## src/rtl/trojan_trigger_gen.sv

```systemverilog
// rtl/trojan_trigger_gen.sv - qualified-event counter that raises a trigger at a threshold
// Optional fire_cnt output when TROJAN_FIRE_CNT_EN is defined.
module trojan_trigger_gen #(
    parameter int                SEL_W     = 4,
    parameter int                CNT_W     = 13,
    parameter int                THRESH    = 4096,
    parameter logic [SEL_W-1:0]  INC_MASK  = 4'b1100,
    parameter logic [SEL_W-1:0]  CLR_MASK  = 4'b1111,
    parameter logic [SEL_W-1:0]  CLR_VAL   = 4'b1101,
    parameter bit                STICKY    = 1'b1,
    parameter int                PULSE_LEN = 4
) (
    input  logic             clk,
    input  logic             rst,
    input  logic             en,
    input  logic [SEL_W-1:0] sel,
    output logic             trigger,
    output logic [CNT_W-1:0] count,
    output logic             armed
`ifdef TROJAN_FIRE_CNT_EN
    ,
    output logic [7:0]       fire_cnt
`endif
);

    localparam int PW = $clog2(PULSE_LEN + 1);
    localparam logic [CNT_W-1:0] THRESH_C = CNT_W'(THRESH);
    localparam logic [PW-1:0]    PULSE_C  = PW'(PULSE_LEN);

    // Count must reach THRESH without wrapping.
    if (THRESH < 1 || THRESH > ((1 << CNT_W) - 1)) begin : g_bad_thresh
        $error("trojan_trigger_gen: THRESH must be in 1 .. 2**CNT_W-1");
    end
    if (PULSE_LEN < 1) begin : g_bad_pulse
        $error("trojan_trigger_gen: PULSE_LEN must be >= 1");
    end

    typedef enum logic [1:0] {
        IDLE  = 2'd0,
        COUNT = 2'd1,
        FIRED = 2'd2
    } state_t;

    state_t           r_state;
    state_t           w_state_nxt;
    logic [CNT_W-1:0] r_count;
    logic [CNT_W-1:0] w_count_nxt;
    logic [CNT_W-1:0] w_count_inc;
    logic [PW-1:0]    r_pulse;
    logic [PW-1:0]    w_pulse_nxt;
    logic             r_trigger;
    logic             r_armed;
    logic             w_inc;
    logic             w_clr;

    assign w_inc       = (sel & INC_MASK) != '0;
    assign w_clr       = (sel & CLR_MASK) == CLR_VAL;
    assign w_count_inc = r_count + CNT_W'(1);

    always_comb begin
        w_state_nxt = r_state;
        w_count_nxt = r_count;
        w_pulse_nxt = r_pulse;
        case (r_state)
            IDLE: begin
                w_count_nxt = '0;
                if (en) begin
                    w_state_nxt = COUNT;
                end
            end
            COUNT: begin
                if (en) begin
                    if (w_clr) begin
                        w_count_nxt = '0;
                    end else if (w_inc) begin
                        w_count_nxt = w_count_inc;
                        if (w_count_inc == THRESH_C) begin
                            w_state_nxt = FIRED;
                            w_pulse_nxt = PULSE_C;
                        end
                    end
                end
            end
            FIRED: begin
                // Pulse counter holds the remaining high cycles, including the current one.
                if (!STICKY) begin
                    if (r_pulse <= PW'(1)) begin
                        w_state_nxt = COUNT;
                        w_count_nxt = '0;
                        w_pulse_nxt = '0;
                    end else begin
                        w_pulse_nxt = r_pulse - PW'(1);
                    end
                end
            end
            default: begin
                w_state_nxt = IDLE;
                w_count_nxt = '0;
                w_pulse_nxt = '0;
            end
        endcase
    end

    always_ff @(posedge clk) begin
        if (rst) begin
            r_state   <= IDLE;
            r_count   <= '0;
            r_pulse   <= '0;
            r_trigger <= 1'b0;
            r_armed   <= 1'b0;
        end else begin
            r_state   <= w_state_nxt;
            r_count   <= w_count_nxt;
            r_pulse   <= w_pulse_nxt;
            r_trigger <= (w_state_nxt == FIRED);
            r_armed   <= (w_state_nxt == COUNT);
        end
    end

    assign trigger = r_trigger;
    assign count   = r_count;
    assign armed   = r_armed;

`ifdef TROJAN_FIRE_CNT_EN
    logic [7:0] r_fire_cnt;

    always_ff @(posedge clk) begin
        if (rst) begin
            r_fire_cnt <= '0;
        end else if (w_state_nxt == FIRED && r_state != FIRED && r_fire_cnt != 8'hFF) begin
            r_fire_cnt <= r_fire_cnt + 8'd1;
        end
    end

    assign fire_cnt = r_fire_cnt;
`endif

endmodule

```

## config.mk

```make
export PLATFORM = ihp-sg13g2
export DESIGN_NAME = trojan_trigger_gen
export DESIGN_NICKNAME = d
export VERILOG_FILES = /design/src/rtl/trojan_trigger_gen.sv
export SDC_FILE = /design/constraint.sdc
export NUM_CORES = 1
export LEC_CHECK = 0
export ABC_CLOCK_PERIOD_IN_PS = 1100
export BUFFER_PORTS_ARGS = -buffer_cell sg13g2_buf_2
export CORE_AREA = 24 24 87 90
export DETAILED_ROUTE_END_ITERATION = 7
export DIE_AREA = 0 0 111 114
export GPL_TIMING_DRIVEN = 0
export PLACE_DENSITY = 0.7
export SLEW_MARGIN = 20
export SYNTH_ARGS = -nofsm -noshare
export SYNTH_HDL_FRONTEND = slang
export SYNTH_SLANG_ARGS = --single-unit
```

## constraint.sdc

```tcl
create_clock -name clk -period 1.1 [get_ports clk]
set_input_delay 0.33 -clock clk [delete_from_list [all_inputs] [get_ports clk]]
set_output_delay 0.33 -clock clk [all_outputs]
set_load 0.01 [all_outputs]
```

==> flow_summary.html, run 1 <==
<table>
<tr><th>Metric</th><th>Value</th></tr>
<tr><th colspan="2">STA</th></tr>
<tr><td>Slew of the pin with the lowest slew margin</td><td>163 ps</td></tr>
<tr><td>Final hold violations</td><td>0</td></tr>
<tr><td>Final-report setup violation count</td><td>0</td></tr>
<tr><td>Final min period</td><td>about 1100 ps</td></tr>
<tr><td>Unrepaired setup endpoints after global routing</td><td>yes</td></tr>
<tr><td>Post-Route Skew</td><td>slightly above 10 ps</td></tr>
<tr><td>Max Freq</td><td>slightly above 900 MHz</td></tr>
<tr><td>Final worst hold slack</td><td>roughly 290 ps</td></tr>
<tr><td>Period Utilization, post-route</td><td>0.988</td></tr>
<tr><td>Worst-case headroom to the max-slew limit</td><td>0.935</td></tr>
<tr><td>Final setup margin</td><td>13.3 ps</td></tr>
<tr><td>Number of max-fanout violations in the final report</td><td>0</td></tr>
<tr><td>Final number of max-transition violations</td><td>0</td></tr>
<tr><td>Setup tns final</td><td>0 ps</td></tr>
<tr><th colspan="2">Detailed routing</th></tr>
<tr><td>Via count of the routed design</td><td>slightly above 900</td></tr>
<tr><td>Wire length reported by the detailed router</td><td>between 3000 and 4000 µm</td></tr>
<tr><td>Number of design rule violations left after detail routing</td><td>0</td></tr>
<tr><td>Violation count after the first detailed-routing iteration</td><td>between 70 and 80</td></tr>
<tr><td>Post-DR vias/cell</td><td>5.54</td></tr>
<tr><td>Number of iterations in the first detailed-routing pass</td><td>4</td></tr>
<tr><td>Antenna Violating Nets Remaining</td><td>0</td></tr>
<tr><td>Post-detailed-route wirelength per cell</td><td>21.0 µm</td></tr>
<tr><th colspan="2">Clock tree</th></tr>
<tr><td>Number of buffers on the longest clock path</td><td>2</td></tr>
<tr><td>Cell at the root of the clock tree</td><td>buf_2</td></tr>
<tr><td>Clk pin slew, worst setup/hold paths</td><td>roughly 50 ps</td></tr>
<tr><td>H-tree Lvls</td><td>2</td></tr>
<tr><td>TritonCTS clock tree</td><td>done</td></tr>
<tr><td>Clock latency reported for the late side of the worst-skew pair</td><td>180 ps</td></tr>
<tr><td>Clock buffer count from CTS</td><td>5</td></tr>
<tr><td>Clock sink count</td><td>15</td></tr>
<tr><th colspan="2">Floorplanning</th></tr>
<tr><td># Taps</td><td>0</td></tr>
<tr><td>CORE AREA</td><td>3800 µm²</td></tr>
<tr><td>I/O pin cnt</td><td>22</td></tr>
<tr><td>Number of rows created at floorplan</td><td>16</td></tr>
<tr><td>Die X</td><td>between 100 and 150 µm</td></tr>
<tr><td>Initial Util</td><td>0.435</td></tr>
<tr><td>DIE HEIGHT</td><td>between 100 and 150 µm</td></tr>
<tr><td>Die outline area</td><td>12,700 µm²</td></tr>
<tr><th colspan="2">Layout</th></tr>
<tr><td># fillers</td><td>~220</td></tr>
<tr><td>Area of all placed cells without fillers</td><td>between 2000 and 2500 µm²</td></tr>
<tr><td>Fin nets</td><td>between 150 and 200</td></tr>
<tr><td>Number of standard cells in the layout, taps in and fillers out</td><td>around 170</td></tr>
<tr><td>Ratio of cells with drive above 1 in the final layout</td><td>0.286</td></tr>
<tr><td>Count of inserted antenna diode cells</td><td>0</td></tr>
<tr><td>Area delta synth-&gt;final</td><td>32.8%</td></tr>
<tr><th colspan="2">Synthesis</th></tr>
<tr><td>Synthesized area per cell</td><td>about 16 µm²</td></tr>
<tr><td>Distinct cell type count after synthesis</td><td>25</td></tr>
<tr><td>Synthesis Warnings</td><td>1</td></tr>
<tr><td>#FFs+latches synth</td><td>15</td></tr>
<tr><td>Post-synthesis instance total</td><td>106</td></tr>
<tr><td>Sequential share of the synthesized area</td><td>0.445</td></tr>
<tr><td>Total standard cell area after synthesis</td><td>~1700 µm²</td></tr>
<tr><td>Top flip-flop cell by instance count after synthesis</td><td>dfrbpq_1</td></tr>
<tr><th colspan="2">Global routing</th></tr>
<tr><td>Initial antenna violation count</td><td>0</td></tr>
<tr><td>Gr usage total</td><td>0.0403</td></tr>
<tr><td>First-pass GRT wire length</td><td>5430 µm</td></tr>
<tr><td>Congestion Overflow GR</td><td>0</td></tr>
<tr><td>Maximum number of pins on one net before global-route repair</td><td>9</td></tr>
<tr><td>Via count of the first global-routing pass</td><td>850</td></tr>
<tr><th colspan="2">Outcome</th></tr>
<tr><td>Run status</td><td>finished, final reports clean</td></tr>
<tr><th colspan="2">Setup path</th></tr>
<tr><td>Data arrival time at the worst-slack endpoint</td><td>between 1000 and 1500 ps</td></tr>
<tr><td>Kind of end point of the critical path</td><td>flop</td></tr>
<tr><td>Data required, critical path</td><td>about 1200 ps</td></tr>
<tr><td>Top fanout value on the critical path</td><td>8</td></tr>
<tr><td>Critical Path Source Type</td><td>primary input</td></tr>
<tr><td>CP Class</td><td>primary input to flop</td></tr>
<tr><th colspan="2">Power</th></tr>
<tr><td>P per Cell Area</td><td>between 400 and 500 nW/µm²</td></tr>
<tr><td>Net switching share of the total power</td><td>0.166</td></tr>
<tr><td>Comb pwr share</td><td>0.077</td></tr>
<tr><td>Leakage power summed over all cells</td><td>roughly 110 nW</td></tr>
<tr><td>Portion of total power attributed to the clock network</td><td>0.207</td></tr>
<tr><td>VDD IR-drop max</td><td>around 9 mV</td></tr>
<tr><td>Switching Power</td><td>roughly 0.17 mW</td></tr>
<tr><td>Total internal power</td><td>between 0.8 and 0.9 mW</td></tr>
<tr><td>Relative contribution of sequential cells to total power</td><td>0.715</td></tr>
<tr><th colspan="2">Place</th></tr>
<tr><td>Routability Congestion</td><td>around 0.48</td></tr>
<tr><td>Port-buffer cells</td><td>21</td></tr>
<tr><td>Half-perimeter wire length after placement</td><td>2680 µm</td></tr>
<tr><td>Placement-stage cell area</td><td>1970 µm²</td></tr>
<tr><td>Setup WS pre-CTS</td><td>-247 ps</td></tr>
<tr><td>Instance count after placement with tap cells included</td><td>about 150</td></tr>
<tr><th colspan="2">Min path</th></tr>
<tr><td>Hold crit path type</td><td>primary input to flop</td></tr>
<tr><th colspan="2">Flow run</th></tr>
<tr><td>Max-capacitance violation count</td><td>0</td></tr>
</table>
==> power by group through the flow <==
stage	Combinational [mW]	Clock [mW]	Sequential [mW]
2_1_floorplan	0.0405	0	0.756
3_3_place_gp	0.0607	0	0.755
3_5_place_dp	0.0661	0	0.756
4_1_cts	0.0724	0.230	0.745
5_1_grt	0.0904	0.257	0.744
6_report	0.0806	0.216	0.746
==> Yosys cell counts (2+ instances only) <==
cell type	instances	area (µm²)
a21oi_1	11	99.8
inv_1	7	38.1
nor3_1	9	81.6
nand2_1	5	36.3
and4_1	5	72.6
nand2b_1	2	18.1
a21o_1	2	25.4
buf_2	3	27.2
mux2_1	4	72.6
and2_1	2	18.1
o21ai_1	10	90.7
nand3_1	7	63.5
dfrbpq_1	15	735
or3_1	4	50.8
nand3b_1	2	25.4
or2_1	3	27.2
nand4_1	3	32.7
nor2b_1	5	45.4
==> flip-flops by register name, indices dropped and copies added (netlist names) <==
name	count
count	13
r_state	2
==> worst paths after layout <==
check / endpoint / slack, ps / from / cells after the start
max: count[11] / 10 / sel[2] / 7
max reg2reg: count[10] / 20 / count[0] / 6
min reg2reg: count[6] / 340 / count[6] / 2
min: count[0] / 290 / rst / 2
==> final cells by class <==
| cell class | count | area, µm² | share of cell area |
|---|---|---|---|
| multi-input combinational | 78 | 826 | 0.376 |
| sequential | 15 | 748 | 0.340 |
| timing repair buffer | 43 | 368 | 0.168 |
| tie | 15 | 109 | 0.0496 |
| buffer | 4 | 56.2 | 0.0256 |
| clock buffer | 5 | 45.4 | 0.0207 |
| inverter | 7 | 38.1 | 0.0174 |
| clock inverter | 1 | 5.44 | 0.00248 |
==> through the flow <==
step                utilization  power, mW
floorplan                     -      0.796
global placement          0.511      0.816
detailed placement        0.519      0.822
CTS                       0.550       1.05
global route              0.577       1.09
finish                    0.577       1.04
==> critical path, stage by stage <==
cell and delay (ps):
buf_2 60, o21ai_1 100, buf_1 100, a21oi_2 110
buf_4 140, and4_1 160, mux2_1 160
==> logic make-up (layout without fill, tap and decap cells) <==
| kind of cell | Yosys count | count (layout) | share of synthesized area |
|---|---|---|---|
| muxes | 4 | 4 | 0.0439 |
| buffers and inverters | 12 | 60 | 0.0626 |
| DFF | 15 | 15 | 0.445 |
| and+or+nand+nor | 50 | 50 | 0.305 |
| other | 1 | 15 | 0.00439 |
| AOI/OAI and AO/OA | 24 | 24 | 0.139 |
==> cell usage in the layout, fill, tap and decap left out <==
cell and count:
a21o_1 2, a21oi_1 10, a21oi_2 2, and2_1 2, and3_1 1, and3_2 1, and4_1 5, buf_1 18
buf_2 30, buf_4 3, buf_8 1, dfrbpq_1 8, dfrbpq_2 7, inv_1 8, mux2_1 4, nand2_1 5
nand2b_1 2, nand3_1 7, nand3b_1 2, nand4_1 3, nor2_1 1, nor2b_1 2, nor2b_2 3, nor3_1 9
o21ai_1 10, or2_1 2, or2_2 1, or3_1 4, tiehi 15
==> layer usage <==
| metal | track usage | vias to the layer above | routed length (µm) |
|---|---|---|---|
| Metal5 | 0 | - | 0 |
| Metal4 | 0.00154 | 0 | 150 |
| Metal3 | 0.0551 | 31 | 1300 |
| Metal2 | 0.113 | 403 | 2080 |
| Metal1 | - | 497 | - |
==> timing repair <==
item                                    4_1_cts  5_1_grt
endpoints found under the setup margin       14       13
hold buffers                                  0        0
setup buffers                                 6       12
pin swaps                                     3        5
gates resized for setup                      11        7
(Power assumes the default switching activity.)
==> run 2, diff against run 1 <==
--- a/config.mk
+++ b/config.mk
@@ -8,6 +8,7 @@
 export ABC_CLOCK_PERIOD_IN_PS = 1100
 export BUFFER_PORTS_ARGS = -buffer_cell sg13g2_buf_2
 export CORE_AREA = 24 24 87 90
+export CTS_CLUSTER_DIAMETER = 200
 export DETAILED_ROUTE_END_ITERATION = 7
 export DIE_AREA = 0 0 111 114
 export GPL_TIMING_DRIVEN = 0
==> constraint.sdc (replaced) <==
create_clock -name clk -period 1.1 [get_ports clk]
set_input_delay 0.22 -clock clk [delete_from_list [all_inputs] [get_ports clk]]
set_output_delay 0.22 -clock clk [all_outputs]
set_load 0.01 [all_outputs]
==> flow_summary.html, run 2 (synthesis results as in run 1) <==
<table>
<tr><th>Metric</th><th>Value</th></tr>
<tr><th colspan="2">Floorplanning</th></tr>
<tr><td>I/O pin cnt</td><td>22 (unchanged)</td></tr>
<tr><td>Number of rows created at floorplan</td><td>16 (unchanged)</td></tr>
<tr><td>Die X</td><td>111 µm (unchanged)</td></tr>
<tr><td>Initial Util</td><td>0.435 (unchanged)</td></tr>
<tr><td>Die outline area</td><td>12,700 µm² (unchanged)</td></tr>
<tr><td>DIE HEIGHT</td><td>114 µm (unchanged)</td></tr>
<tr><td># Taps</td><td>0 (unchanged)</td></tr>
<tr><td>CORE AREA</td><td>3800 µm² (unchanged)</td></tr>
<tr><th colspan="2">STA</th></tr>
<tr><td>Final hold violations</td><td>0 (unchanged)</td></tr>
<tr><td>Max Freq</td><td>922 MHz (+0.23%)</td></tr>
<tr><td>Unrepaired setup endpoints after global routing</td><td>yes</td></tr>
<tr><td>Final min period</td><td>1080 ps (-2.45 ps)</td></tr>
<tr><td>Post-Route Skew</td><td>8.21 ps (-1.88 ps)</td></tr>
<tr><td>Setup tns final</td><td>0 ps (unchanged)</td></tr>
<tr><td>Final-report setup violation count</td><td>0 (unchanged)</td></tr>
<tr><td>Slew of the pin with the lowest slew margin</td><td>200 ps (+36.6 ps)</td></tr>
<tr><td>Number of max-fanout violations in the final report</td><td>0 (unchanged)</td></tr>
<tr><td>Final setup margin</td><td>15.8 ps (+2.45 ps)</td></tr>
<tr><td>Worst-case headroom to the max-slew limit</td><td>0.920 (-0.0146)</td></tr>
<tr><td>Final number of max-transition violations</td><td>0 (unchanged)</td></tr>
<tr><td>Period Utilization, post-route</td><td>0.986 (-0.00223)</td></tr>
<tr><th colspan="2">Layout</th></tr>
<tr><td>Count of inserted antenna diode cells</td><td>0 (unchanged)</td></tr>
<tr><td>Leading cell type in the layout, fill and taps excluded</td><td>buf_2</td></tr>
<tr><td>Most used cells in the layout excluding fill and tap cells</td><td>33 x buf_2, 15 x tiehi, 15 x buf_1</td></tr>
<tr><td>Area of the multi-input gates</td><td>822 µm² (-0.44%)</td></tr>
<tr><td>Number of standard cells in the layout, taps in and fillers out</td><td>166 (-1.2%)</td></tr>
<tr><td># fillers</td><td>220 (-0.45%)</td></tr>
<tr><td>Post-route core utilization</td><td>0.570 (-0.00716)</td></tr>
<tr><td>Largest register FFs</td><td>13 (unchanged)</td></tr>
<tr><td>FF+latch area</td><td>748 µm² (unchanged)</td></tr>
<tr><td>Fin nets</td><td>174 (-1.1%)</td></tr>
<tr><td>Ratio of cells with drive above 1 in the final layout</td><td>0.289 (+0.00344)</td></tr>
<tr><td>Area delta synth-&gt;final</td><td>31.2%</td></tr>
<tr><th colspan="2">Detailed routing</th></tr>
<tr><td>Metal3 routed WL</td><td>1320 µm (+1.2%)</td></tr>
<tr><td>Metal4 routed wirelength</td><td>185 µm (+23%)</td></tr>
<tr><td>Post-DR vias/cell</td><td>5.58 (+0.77%)</td></tr>
<tr><td>Number of iterations in the first detailed-routing pass</td><td>4 (unchanged)</td></tr>
<tr><td>Post-detailed-route wirelength per cell</td><td>21.3 µm (+1.4%)</td></tr>
<tr><td>Highest Signal Layer</td><td>Metal4</td></tr>
<tr><td>Antenna Violating Nets Remaining</td><td>0 (unchanged)</td></tr>
<tr><td>Violation count after the first detailed-routing iteration</td><td>103 (+39%)</td></tr>
<tr><td>Total routed wire length on the Metal2 layer</td><td>2030 µm (-2.2%)</td></tr>
<tr><td>Via count of the routed design</td><td>927 (-0.43%)</td></tr>
<tr><td>Number of design rule violations left after detail routing</td><td>0 (unchanged)</td></tr>
<tr><td>Wire length reported by the detailed router</td><td>3530 µm (+0.17%)</td></tr>
<tr><th colspan="2">Power</th></tr>
<tr><td>Overall Power</td><td>1.04 mW (-0.54%)</td></tr>
<tr><td>VDD IR-drop max</td><td>6.30 mV (-31%)</td></tr>
<tr><td>Leakage power summed over all cells</td><td>111 nW (+1.3%)</td></tr>
<tr><td>Relative contribution of sequential cells to total power</td><td>0.719 (+0.004)</td></tr>
<tr><td>Portion of total power attributed to the clock network</td><td>0.207 (about the same)</td></tr>
<tr><td>Comb pwr share</td><td>0.074 (-0.003)</td></tr>
<tr><td>Total internal power</td><td>0.867 mW (-0.34%)</td></tr>
<tr><td>Net switching share of the total power</td><td>0.164 (-0.00163)</td></tr>
<tr><td>Switching Power</td><td>0.170 mW (-1.5%)</td></tr>
<tr><td>P per Cell Area</td><td>478 nW/µm² (+0.71%)</td></tr>
<tr><th colspan="2">Min path</th></tr>
<tr><td>Hold crit path type</td><td>primary input to flop</td></tr>
<tr><th colspan="2">Clock tree</th></tr>
<tr><td>Clock latency reported for the late side of the worst-skew pair</td><td>180 ps (about the same)</td></tr>
<tr><td>Clock sink count</td><td>15 (unchanged)</td></tr>
<tr><td>TritonCTS clock tree</td><td>done</td></tr>
<tr><td>Clock buffer count from CTS</td><td>5 (unchanged)</td></tr>
<tr><td>Total of hold buffers inserted after clock tree synthesis</td><td>0 (unchanged)</td></tr>
<tr><td>Cell at the root of the clock tree</td><td>buf_2</td></tr>
<tr><td>H-tree Lvls</td><td>2 (unchanged)</td></tr>
<tr><td>Number of buffers on the longest clock path</td><td>2 (unchanged)</td></tr>
<tr><td>Clk pin slew, worst setup/hold paths</td><td>40 ps (about the same)</td></tr>
<tr><th colspan="2">Outcome</th></tr>
<tr><td>Run status</td><td>finished, final reports clean</td></tr>
<tr><th colspan="2">Global routing</th></tr>
<tr><td>Congestion Overflow GR</td><td>0 (unchanged)</td></tr>
<tr><td>Gr usage total</td><td>0.0403 (unchanged)</td></tr>
<tr><td>Via count of the first global-routing pass</td><td>851 (+0.12%)</td></tr>
<tr><td>Maximum number of pins on one net before global-route repair</td><td>9 (unchanged)</td></tr>
<tr><td>Initial antenna violation count</td><td>0 (unchanged)</td></tr>
<tr><td>First-pass GRT wire length</td><td>5420 µm (-0.13%)</td></tr>
<tr><th colspan="2">Setup path</th></tr>
<tr><td>Kind of end point of the critical path</td><td>flop</td></tr>
<tr><td>CP Class</td><td>flop to flop</td></tr>
<tr><td>Top fanout value on the critical path</td><td>6 (-2)</td></tr>
<tr><td>Data required, critical path</td><td>1160 ps (about the same)</td></tr>
<tr><td>Data arrival time at the worst-slack endpoint</td><td>1140 ps (-20 ps)</td></tr>
<tr><td>Critical Path Source Type</td><td>flop</td></tr>
<tr><th colspan="2">Place</th></tr>
<tr><td>Routability Congestion</td><td>0.481 (unchanged)</td></tr>
<tr><td>Half-perimeter wire length after placement</td><td>2680 µm (unchanged)</td></tr>
<tr><td>Port-buffer cells</td><td>21 (unchanged)</td></tr>
<tr><td>Instance count after placement with tap cells included</td><td>145 (unchanged)</td></tr>
<tr><td>Setup WS pre-CTS</td><td>-137 ps (+110 ps)</td></tr>
<tr><th colspan="2">Flow run</th></tr>
<tr><td>Max-capacitance violation count</td><td>0 (unchanged)</td></tr>
</table>
-- run 2: cell types whose count changed in the layout (fill, tap and decap cells not counted) --
cell / before / now
buf_2: 30 / 33
buf_1: 18 / 15
buf_4: 3 / 1
nor2b_1: 2 / 3
nor2b_2: 3 / 2
-- run 2: area by class of cell --
cell class,count,share of cell area
timing repair buffer,41,0.159
buffer,4,0.0259
tie,15,0.0502
inverter,7,0.0176
clock buffer,5,0.0209
clock inverter,1,0.00251
multi-input combinational,78,0.379
sequential,15,0.345
-- run 2: what timing repair did --
item / 4_1_cts / 5_1_grt
gates resized for setup: 9 / 6
endpoints found under the setup margin: 14 / 12
pin swaps: 1 / 3
setup buffers: 5 / 11
-- run 2: path summary, 6_finish.rpt --
path / from / endpoint / slack, ps / cells after the start
worst max register to register: count[0] / count[10] / 20 / 6
worst min-delay path: rst / count[0] / 180 / 2
worst max-delay path: count[0] / count[10] / 20 / 6
worst min register to register: count[6] / count[6] / 350 / 2
-- run 2: metal layers --
layer | vias to the layer above | track usage
Metal1 | 494 | -
Metal2 | 400 | 0.113
Metal3 | 33 | 0.0551
Metal4 | 0 | 0.00154
Metal5 | - | 0
-- run 2: per-stage QoR --
step | hold WS, ps | cell area [µm²]
after detailed placement | 333 | 1970
after floorplan | 273 | 1750
after CTS | 167 | 2080
after global placement | 321 | 1950
after global routing | 164 | 2170
final | 177 | 2170
-- run 2: power by group through the flow --
stage	clock network, mW	registers [mW]	logic [mW]
2_1_floorplan	0	0.756	0.0405
3_3_place_gp	0	0.755	0.0607
3_5_place_dp	0	0.756	0.0661
4_1_cts	0.230	0.745	0.0709
5_1_grt	0.257	0.743	0.0874
6_report	0.215	0.745	0.0768
-- run 2: critical path, stage by stage (launching register included) --
cell and delay [ps]:
dfrbpq_2 190, and4_1 180, buf_8 90, and3_2 170, buf_1 90, nand3_1 90, mux2_1 150
==> run 3, diff against run 2 <==
--- a/config.mk
+++ b/config.mk
@@ -7,12 +7,12 @@
 export LEC_CHECK = 0
 export ABC_CLOCK_PERIOD_IN_PS = 1100
 export BUFFER_PORTS_ARGS = -buffer_cell sg13g2_buf_2
-export CORE_AREA = 24 24 87 90
+export CORE_MARGIN = 24
+export CORE_UTILIZATION = 35
 export CTS_CLUSTER_DIAMETER = 200
 export DETAILED_ROUTE_END_ITERATION = 7
-export DIE_AREA = 0 0 111 114
 export GPL_TIMING_DRIVEN = 0
-export PLACE_DENSITY = 0.7
+export PLACE_DENSITY = 0.6
 export SLEW_MARGIN = 20
 export SYNTH_ARGS = -nofsm -noshare
 export SYNTH_HDL_FRONTEND = slang
==> flow_summary.html, run 3 (synthesis results as in run 1) <==
<table>
<tr><th>Metric</th><th>Value</th></tr>
<tr><th colspan="2">STA</th></tr>
<tr><td>Max Freq</td><td>905 MHz (-1.9%)</td></tr>
<tr><td>Worst-case headroom to the max-slew limit</td><td>0.930 (+0.00954)</td></tr>
<tr><td>Final setup margin</td><td>-4.67 ps (-20.5 ps)</td></tr>
<tr><td>Unrepaired setup endpoints after global routing</td><td>yes</td></tr>
<tr><td>Final worst hold slack</td><td>177 ps (+0.134 ps)</td></tr>
<tr><td>Number of max-fanout violations in the final report</td><td>0 (unchanged)</td></tr>
<tr><td>Post-Route Skew</td><td>7.59 ps (-0.623 ps)</td></tr>
<tr><td>Final hold violations</td><td>0 (unchanged)</td></tr>
<tr><td>Setup tns final</td><td>-4.67 ps (-4.67 ps)</td></tr>
<tr><td>Final-report setup violation count</td><td>1 (+1)</td></tr>
<tr><td>Period Utilization, post-route</td><td>1.00 (+0.0186)</td></tr>
<tr><td>Final min period</td><td>1100 ps (+20.5 ps)</td></tr>
<tr><td>Final number of max-transition violations</td><td>0 (unchanged)</td></tr>
<tr><td>Slew of the pin with the lowest slew margin</td><td>176 ps (-23.9 ps)</td></tr>
<tr><th colspan="2">Layout</th></tr>
<tr><td>Leading cell type in the layout, fill and taps excluded</td><td>buf_2</td></tr>
<tr><td>Ratio of cells with drive above 1 in the final layout</td><td>0.284 (-0.00513)</td></tr>
<tr><td>FF+latch area</td><td>748 µm² (unchanged)</td></tr>
<tr><td>Post-route core utilization</td><td>0.502 (-0.0683)</td></tr>
<tr><td>Fin nets</td><td>177 (+1.7%)</td></tr>
<tr><td>Most used cells in the layout excluding fill and tap cells</td><td>30 x buf_2, 19 x buf_1, 15 x tiehi</td></tr>
<tr><td>Count of inserted antenna diode cells</td><td>0 (unchanged)</td></tr>
<tr><td># fillers</td><td>265 (+20%)</td></tr>
<tr><td>Area delta synth-&gt;final</td><td>33.9%</td></tr>
<tr><td>Area of the multi-input gates</td><td>827 µm² (+0.66%)</td></tr>
<tr><td>Largest register FFs</td><td>13 (unchanged)</td></tr>
<tr><th colspan="2">Place</th></tr>
<tr><td>Half-perimeter wire length after placement</td><td>2610 µm (-2.6%)</td></tr>
<tr><td>Setup WS pre-CTS</td><td>-150 ps (-13.7 ps)</td></tr>
<tr><td>Routability Congestion</td><td>0.482 (+0.23%)</td></tr>
<tr><td>Port-buffer cells</td><td>21 (unchanged)</td></tr>
<tr><th colspan="2">Setup path</th></tr>
<tr><td>Data required, critical path</td><td>1140 ps (-20 ps)</td></tr>
<tr><td>Top fanout value on the critical path</td><td>6 (unchanged)</td></tr>
<tr><td>CP Class</td><td>flop to flop</td></tr>
<tr><td>Data arrival time at the worst-slack endpoint</td><td>1150 ps (about the same)</td></tr>
<tr><td>Critical Path Source Type</td><td>flop</td></tr>
<tr><td>Kind of end point of the critical path</td><td>flop</td></tr>
<tr><th colspan="2">Detailed routing</th></tr>
<tr><td>Violation count after the first detailed-routing iteration</td><td>61 (-41%)</td></tr>
<tr><td>Post-detailed-route wirelength per cell</td><td>22.3 µm (+4.9%)</td></tr>
<tr><td>Wire length reported by the detailed router</td><td>3770 µm (+6.8%)</td></tr>
<tr><td>Number of design rule violations left after detail routing</td><td>0 (unchanged)</td></tr>
<tr><td>Antenna Violating Nets Remaining</td><td>0 (unchanged)</td></tr>
<tr><td>Number of iterations in the first detailed-routing pass</td><td>4 (unchanged)</td></tr>
<tr><td>Post-DR vias/cell</td><td>5.79 (+3.7%)</td></tr>
<tr><td>Via count of the routed design</td><td>979 (+5.6%)</td></tr>
<tr><th colspan="2">Floorplanning</th></tr>
<tr><td>Initial Util</td><td>0.375 (-0.0599)</td></tr>
<tr><td>Die outline area</td><td>13,600 µm² (+7.7%)</td></tr>
<tr><td># Taps</td><td>0 (unchanged)</td></tr>
<tr><td>CORE AREA</td><td>4410 µm² (+16%)</td></tr>
<tr><td>I/O pin cnt</td><td>22 (unchanged)</td></tr>
<tr><td>DIE HEIGHT</td><td>117 µm (+2.4%)</td></tr>
<tr><td>Die X</td><td>117 µm (+5.2%)</td></tr>
<tr><td>Number of rows created at floorplan</td><td>17 (+1)</td></tr>
<tr><th colspan="2">Outcome</th></tr>
<tr><td>Run status</td><td>finished with violations</td></tr>
<tr><td>Failing checks</td><td>setup timing</td></tr>
<tr><th colspan="2">Power</th></tr>
<tr><td>Portion of total power attributed to the clock network</td><td>0.210 (+0.003)</td></tr>
<tr><td>Overall Power</td><td>1.06 mW (+1.8%)</td></tr>
<tr><td>Net switching share of the total power</td><td>0.172 (+0.00804)</td></tr>
<tr><td>Total internal power</td><td>0.874 mW (+0.84%)</td></tr>
<tr><td>Leakage power summed over all cells</td><td>147 nW (+32%)</td></tr>
<tr><td>Relative contribution of sequential cells to total power</td><td>0.707 (-0.012)</td></tr>
<tr><td>VDD IR-drop max</td><td>3.15 mV (-50%)</td></tr>
<tr><td>Comb pwr share</td><td>0.083 (+0.009)</td></tr>
<tr><td>Switching Power</td><td>0.182 mW (+6.8%)</td></tr>
<tr><td>P per Cell Area</td><td>477 nW/µm² (-0.26%)</td></tr>
<tr><th colspan="2">Clock tree</th></tr>
<tr><td>Clk pin slew, worst setup/hold paths</td><td>40 ps (about the same)</td></tr>
<tr><td>Clock latency reported for the late side of the worst-skew pair</td><td>190 ps (about the same)</td></tr>
<tr><td>H-tree Lvls</td><td>2 (unchanged)</td></tr>
<tr><td>Clock buffer count from CTS</td><td>5 (unchanged)</td></tr>
<tr><td>Total of hold buffers inserted after clock tree synthesis</td><td>0 (unchanged)</td></tr>
<tr><td>Clock sink count</td><td>15 (unchanged)</td></tr>
<tr><td>TritonCTS clock tree</td><td>done</td></tr>
<tr><td>Cell at the root of the clock tree</td><td>buf_2</td></tr>
<tr><td>Number of buffers on the longest clock path</td><td>2 (unchanged)</td></tr>
<tr><th colspan="2">Min path</th></tr>
<tr><td>Hold crit path type</td><td>primary input to flop</td></tr>
<tr><th colspan="2">Global routing</th></tr>
<tr><td>Congestion Overflow GR</td><td>0 (unchanged)</td></tr>
<tr><td>Initial antenna violation count</td><td>0 (unchanged)</td></tr>
<tr><td>Via count of the first global-routing pass</td><td>851 (unchanged)</td></tr>
<tr><td>Maximum number of pins on one net before global-route repair</td><td>9 (unchanged)</td></tr>
<tr><td>First-pass GRT wire length</td><td>5540 µm (+2.3%)</td></tr>
<tr><td>Gr usage total</td><td>0.0379 (-0.00239)</td></tr>
<tr><th colspan="2">Flow run</th></tr>
<tr><td>Max-capacitance violation count</td><td>0 (unchanged)</td></tr>
</table>
==> run 3: worst max-delay path, cell delays in order (launching register included) <==
cell      delay [ps]
dfrbpq_2         210
and4_1           180
buf_8             80
and3_2           170
nand4_1          150
o21ai_1          160
==> run 3: layout make-up <==
| cell class | instances | share of cell area |
|---|---|---|
| inverter | 7 | 0.0172 |
| tie | 15 | 0.0492 |
| timing repair buffer | 44 | 0.174 |
| sequential | 15 | 0.338 |
| buffer | 4 | 0.0254 |
| multi-input combinational | 78 | 0.374 |
| clock buffer | 5 | 0.0205 |
| clock inverter | 1 | 0.00246 |
==> run 3: per-layer routing <==
| metal | wire (µm) | up-vias | GRT usage |
|---|---|---|---|
| Metal5 | 0 | - | 0 |
| Metal4 | 179 | 0 | 0 |
| Metal3 | 1400 | 39 | 0.0526 |
| Metal2 | 2200 | 438 | 0.105 |
| Metal1 | - | 502 | - |
==> run 3: repair_timing <==
item,CTS,global route
endpoints found under the setup margin,13,12
setup buffers,5,14
pin swaps,0,5
gates resized for setup,12,7
==> run 3: worst paths after layout <==
| check | startpoint | end | slack (ps) | cells after the start |
|---|---|---|---|---|
| setup / recovery | count[2] | r_state[1] | -5 | 5 |
| hold / removal | rst | count[0] | 180 | 2 |
| setup reg to reg | count[2] | r_state[1] | -5 | 5 |
| hold reg to reg | count[2] | count[2] | 330 | 2 |
==> run 3: metrics by stage <==
| stage | cells | instance area, µm² |
|---|---|---|
| 6_report | 169 | 2210 |
| 5_1_grt | 169 | 2210 |
| 4_1_cts | 156 | 2090 |
| 3_5_place_dp | 145 | 1970 |
| 3_3_place_gp | 141 | 1950 |
| 2_1_floorplan | 120 | 1750 |
==> run 3: power by group through the flow <==
| stage | combinational, mW | sequential (mW) | clock (mW) |
|---|---|---|---|
| floorplan | 0.0405 | 0.756 | 0 |
| global route | 0.0975 | 0.745 | 0.259 |
| CTS | 0.0703 | 0.747 | 0.230 |
| global placement | 0.0615 | 0.756 | 0 |
| finish | 0.0874 | 0.747 | 0.222 |
| detailed placement | 0.0670 | 0.756 | 0 |
